**src/rtl/int_writeback.sv**
```systemverilog
// int_writeback: commits integer execute results into the register file,
// serves the decode read ports with write bypass, sequences execute traps
// and counts retired instructions.
module int_writeback #(
    parameter int XLEN      = 32,
    parameter int ALEN      = 32,
    parameter int INSTRET_W = 64
) (
    input  logic                 clk,
    input  logic                 rst,
    input  logic [ALEN-1:0]      decode_instruction_addr,
    input  logic [4:0]           decode_rd,
    input  logic                 input_valid,
    input  logic                 input_is_int,
    input  logic                 exec_int_output_valid,
    input  logic                 exec_int_exception,
    input  logic [XLEN-1:0]      exec_int_result,
    input  logic [4:0]           rs1_addr,
    input  logic [4:0]           rs2_addr,
    output logic [XLEN-1:0]      rs1_data,
    output logic [XLEN-1:0]      rs2_data,
    output logic                 wb_stall,
    output logic                 wb_flush,
    output logic                 trap_valid,
    output logic [ALEN-1:0]      trap_addr,
    input  logic                 trap_ack,
    output logic [INSTRET_W-1:0] instret
);

    typedef enum logic [1:0] {
        ST_RUN   = 2'd0,
        ST_FLUSH = 2'd1,
        ST_HALT  = 2'd2
    } state_t;

    state_t state;
    state_t next_state;

    // Entry 0 is held at zero and never written; it only exists so the read
    // mux can index with the raw 5-bit address.
    logic [XLEN-1:0] regs [0:31];

    logic            tag_valid;
    logic [4:0]      tag_rd;
    logic [ALEN-1:0] tag_addr;

    logic commit_fire;
    logic commit_ok;
    logic commit_trap;
    logic reg_write;

    // A result only commits in RUN and only when it matches a captured issue.
    always_comb begin
        commit_fire = (state == ST_RUN) && exec_int_output_valid && tag_valid;
        commit_ok   = commit_fire && !exec_int_exception;
        commit_trap = commit_fire && exec_int_exception;
        reg_write   = commit_ok && (tag_rd != 5'd0);
    end

    // Trap sequencer: exception -> one flush cycle -> halt until acknowledged.
    always_comb begin
        next_state = state;
        case (state)
            ST_RUN:   if (commit_trap) next_state = ST_FLUSH;
            ST_FLUSH: next_state = ST_HALT;
            ST_HALT:  if (trap_ack) next_state = ST_RUN;
            default:  next_state = ST_RUN;
        endcase
    end

    // State register; the stall/flush/trap outputs are decodes of it.
    always_ff @(posedge clk) begin
        if (!rst) state <= ST_RUN;
        else      state <= next_state;
    end

    always_comb begin
        wb_stall   = (state != ST_RUN);
        wb_flush   = (state == ST_FLUSH);
        trap_valid = (state != ST_RUN);
    end

    // Capture rd/address of an accepted issue so the result can be matched a cycle later.
    always_ff @(posedge clk) begin
        if (!rst) begin
            tag_valid <= 1'b0;
            tag_rd    <= 5'd0;
            tag_addr  <= '0;
        end else if (input_valid && input_is_int && !wb_stall) begin
            tag_valid <= 1'b1;
            tag_rd    <= decode_rd;
            tag_addr  <= decode_instruction_addr;
        end else begin
            tag_valid <= 1'b0;
        end
    end

    // Register file write; x0 is never touched after reset.
    always_ff @(posedge clk) begin
        if (!rst) begin
            for (int i = 0; i < 32; i++) regs[i] <= '0;
        end else if (reg_write) begin
            regs[tag_rd] <= exec_int_result;
        end
    end

    // Retired-instruction counter and faulting-address capture.
    always_ff @(posedge clk) begin
        if (!rst) begin
            instret   <= '0;
            trap_addr <= '0;
        end else begin
            if (commit_ok)   instret   <= instret + INSTRET_W'(1);
            if (commit_trap) trap_addr <= tag_addr;
        end
    end

    // Read ports with same-cycle bypass of the committing write.
    always_comb begin
        rs1_data = regs[rs1_addr];
        rs2_data = regs[rs2_addr];
        if (reg_write && (tag_rd == rs1_addr)) rs1_data = exec_int_result;
        if (reg_write && (tag_rd == rs2_addr)) rs2_data = exec_int_result;
        if (rs1_addr == 5'd0) rs1_data = '0;
        if (rs2_addr == 5'd0) rs2_data = '0;
    end

endmodule
```
**config.mk**
```make
export PLATFORM = asap7
export DESIGN_NAME = int_writeback
export DESIGN_NICKNAME = d
export VERILOG_FILES = /design/src/rtl/int_writeback.sv
export SDC_FILE = /design/constraint.sdc
export NUM_CORES = 2
export LEC_CHECK = 0
export ABC_AREA = 1
export BUFFER_PORTS_ARGS = -buffer_cell BUFx2_ASAP7_75t_R
export CAP_MARGIN = 20
export CORE_MARGIN = 1.5
export CORE_UTILIZATION = 30
export CORNER = BC
export CTS_CLUSTER_DIAMETER = 5
export DETAILED_ROUTE_END_ITERATION = 10
export GPL_TIMING_DRIVEN = 0
export PLACE_DENSITY_LB_ADDON = 0.08
export SYNTH_ARGS = -nofsm -noshare
export SYNTH_HDL_FRONTEND = slang
export SYNTH_SLANG_ARGS = --single-unit
```
**constraint.sdc**
```tcl
# times in ps, capacitances in fF
create_clock -name clk -period 433 [get_ports clk]
set_input_delay 21.65 -clock clk [delete_from_list [all_inputs] [get_ports clk]]
set_output_delay 21.65 -clock clk [all_outputs]
set_load 0.5 [all_outputs]
```
==> metrics.txt <==
GR Layer Usage M2=35.6%; non-filler cells, final=10400; routed vias=94100; DRT Pass-1 Iters=5; P_leak=816 nW; Area Overhead vs Synth=22.8%; reg2reg start=tag_rd[1]; row cnt=217; Fillers=16900; largest net degree at the start of global routing=11; placed insts=9359; Post-Syn Nets=between 8000 and 9000; CP startpoint=tag_rd[1]; worst-case clock buffer depth=4; GRT M4 Usage=under 10%; Max Fclk=2.41 GHz; io pins=249; WP data required=411 ps; Final min period=415 ps; final worst-path cycle share=between 90% and 100%; Final ANT Viol Nets=0; area leader, netlist=DFFHQNx1; first-pass GRT wire length=67.4 mm; Yosys reg bits=1128; Final Instance Area=between 0.001 and 0.0015 mm²; total power=18.9 mW; post-synthesis sequential area ratio=31.8%; worst-margin pin slew=128 ps; Max transition margin=60.0%; gr busiest metal=M2; dpl cell area=0.00107 mm²; Reg clk slew, reported paths=8 ps; Max-Cap Viols=0; Skew-Pair Late Insertion Delay=roughly 100 ps; final WL=53.4 mm; DR WL/cell=~5.1 µm; synth warn=1; Pwr Density=around 15000 mW/mm²; Setup TNS Final=0 ps; WHS=19.7 ps; I/O Buffers=239; final setup fails=0; critical path endpoint category=output pin; Cell Area, Synth=0.00104 mm²; grt total ovfl=0; Netlist cell types=36; Die W=61.7 µm; Die Footprint=around 0.0038 mm²; Max VDD drop=0.00550 V; share of the synthesized area in the top cell type=between 30% and 40%; asr flop ratio synth=0%; Max Slew Vio Count=0; H-tree depth=5; most frequent cells after synthesis=DFFHQNx1 (1128), OAI21x1 (1028), NAND2x1 (930), INVx1 (901), AOI21x1 (783); top-count cell post-synth=DFFHQNx1; fraction of layout cells with a size suffix above 1=approximately 30%; worst hold start=decode_instruction_addr[25]; run status=finished, final reports clean; Hold Path Class=input port to flip-flop; top post-synthesis cells by area=DFFHQNx1 (32%), OAI21x1 (12%), AOI21x1 (8.8%); Syn Inst Count=8467; M3 usage=31.4%; TritonCTS Buffers=270; vias in the first global route=about 77000; crit path kind=flip-flop to output pin; Mean Syn Cell Area=0.122 µm²; GRT Util Overall=between 10% and 20%; Fin. Hold Viols=0; crit path DAT=393 ps; residual DRC count=0; vias per cell=around 9.0; Initial Util=30.1%; ys flop type=DFFHQNx1; Clock Skew=13.2 ps; Die Ht=61.7 µm; initial drt markers=1434; crit start category=flip-flop; CTS sink cnt=1128; GPL Wtd Cong=0.682; Root Buffer=BUFx16f; critical-path maximum fanout=10; final net count=9678; ant diodes=0; CTS tree=done; core area=0.00344 mm²; hpwl dp=around 41 mm; RSZ-0062 raised after global routing=false
==> layer usage <==
| layer | vias to the layer above | wire [µm] | part of all wire [%] |
|---|---|---|---|
| M7 | - | 0 | 0 |
| M6 | 0 | 61 | 0.11 |
| M5 | 40 | 2230 | 4.2 |
| M4 | 1162 | 6460 | 12 |
| M3 | 7676 | 24500 | 46 |
| M2 | 54600 | 20200 | 38 |
| M1 | 30700 | - | - |
==> worst max-delay path: stages, from the launching register on <==
cell	delay, ps
DFFHQNx1	33
BUFx2	25
NAND2x1	29
OA21x2	24
BUFx6f	15
AND2x2	16
BUFx3	23
BUFx3	33
AOI21x1	23
AOI21x1	24
BUFx2	20
==> what timing repair did <==
| action | CTS | global route |
|---|---|---|
| hold endpoints to repair | 1112 | 0 |
| setup buffers | 4 | 0 |
| hold buffers | 610 | 0 |
| endpoints found under the setup margin | 25 | 0 |
| resized for setup | 4 | 0 |
==> sequential cells by signal, summed over array words and instances (netlist names) <==
signal,cells
instret,64
regs,992
state,2
tag_addr,32
tag_rd,5
tag_valid,1
trap_addr,32
==> final timing paths <==
| path | endpoint | slack (ps) | cells after the start |
|---|---|---|---|
| max | rs2_data[13] | 18 | 10 |
| max reg2reg | regs[31][4] | 102 | 9 |
| min reg2reg | regs[16][21] | 36 | 1 |
| min | tag_addr[25] | 20 | 9 |
==> logic make-up (layout without fill, tap and decap cells) <==
group	count (synthesis)	after routing	synth area share, %
and+or+nand+nor	1872	1872	16.8
buffers and inverters	1732	3060	10.8
DFF	1128	1128	31.8
xor gates and xnor gates	10	10	0.155
AOI/OAI and AO/OA	3725	3725	40.4
==> power breakdown <==
group / total, mW / switching [mW] / internal (mW)
Combinational: 1.92 / 1.28 / 0.637
Sequential: 3.99 / 0.00667 / 3.98
Clock: 13.0 / 2.88 / 10.1
==> stage by stage <==
stage	setup slack, ps	util [%]
2_1_floorplan	202	-
3_3_place_gp	73.3	31.2
5_1_grt	13.2	37.0
4_1_cts	6.80	37.0
6_report	18.3	37.0
3_5_place_dp	72.0	31.2
==> layout make-up <==
cell class                 instances  area [µm²]  area share (%)
buffer                           826        72.3            5.69
clock buffer                     416         147            11.5
clock inverter                    59        8.05           0.633
inverter                         906        39.8            3.13
multi-input combinational       5607         594            46.7
sequential                      1128         329            25.9
tap                              653        19.0            1.50
timing repair buffer             853        62.2            4.90
==> cell usage in the layout (no fill, tap or decap), types with 7 or more instances in the layout <==
cell / netlist / routed
BUFx3: 133 / 138
AND2x2: 24 / 24
NOR3x1: 70 / 70
OR5x1: 10 / 10
BUFx12: 0 / 43
AOI211x1: 87 / 87
AND3x1: 188 / 188
BUFx5: 12 / 12
INVx1: 901 / 901
OA211x2: 35 / 35
OA21x2: 710 / 710
NAND2x1: 930 / 930
BUFx16f: 0 / 33
INVx5: 0 / 15
AO21x1: 726 / 726
BUFx6f: 51 / 51
AOI21x1: 783 / 783
BUFx12f: 27 / 27
OAI21x1: 1028 / 1028
BUFx24: 0 / 273
XOR2x2: 10 / 10
INVx3: 1 / 26
BUFx4f: 8 / 48
DFFHQNx1: 1128 / 1125
NAND2x2: 7 / 7
OAI22x1: 352 / 352
BUFx2: 581 / 1456
BUFx4: 14 / 14
OR3x1: 16 / 16
NAND3x1: 57 / 57
NOR2x1: 560 / 560
Power figures use the tool's default switching activity.
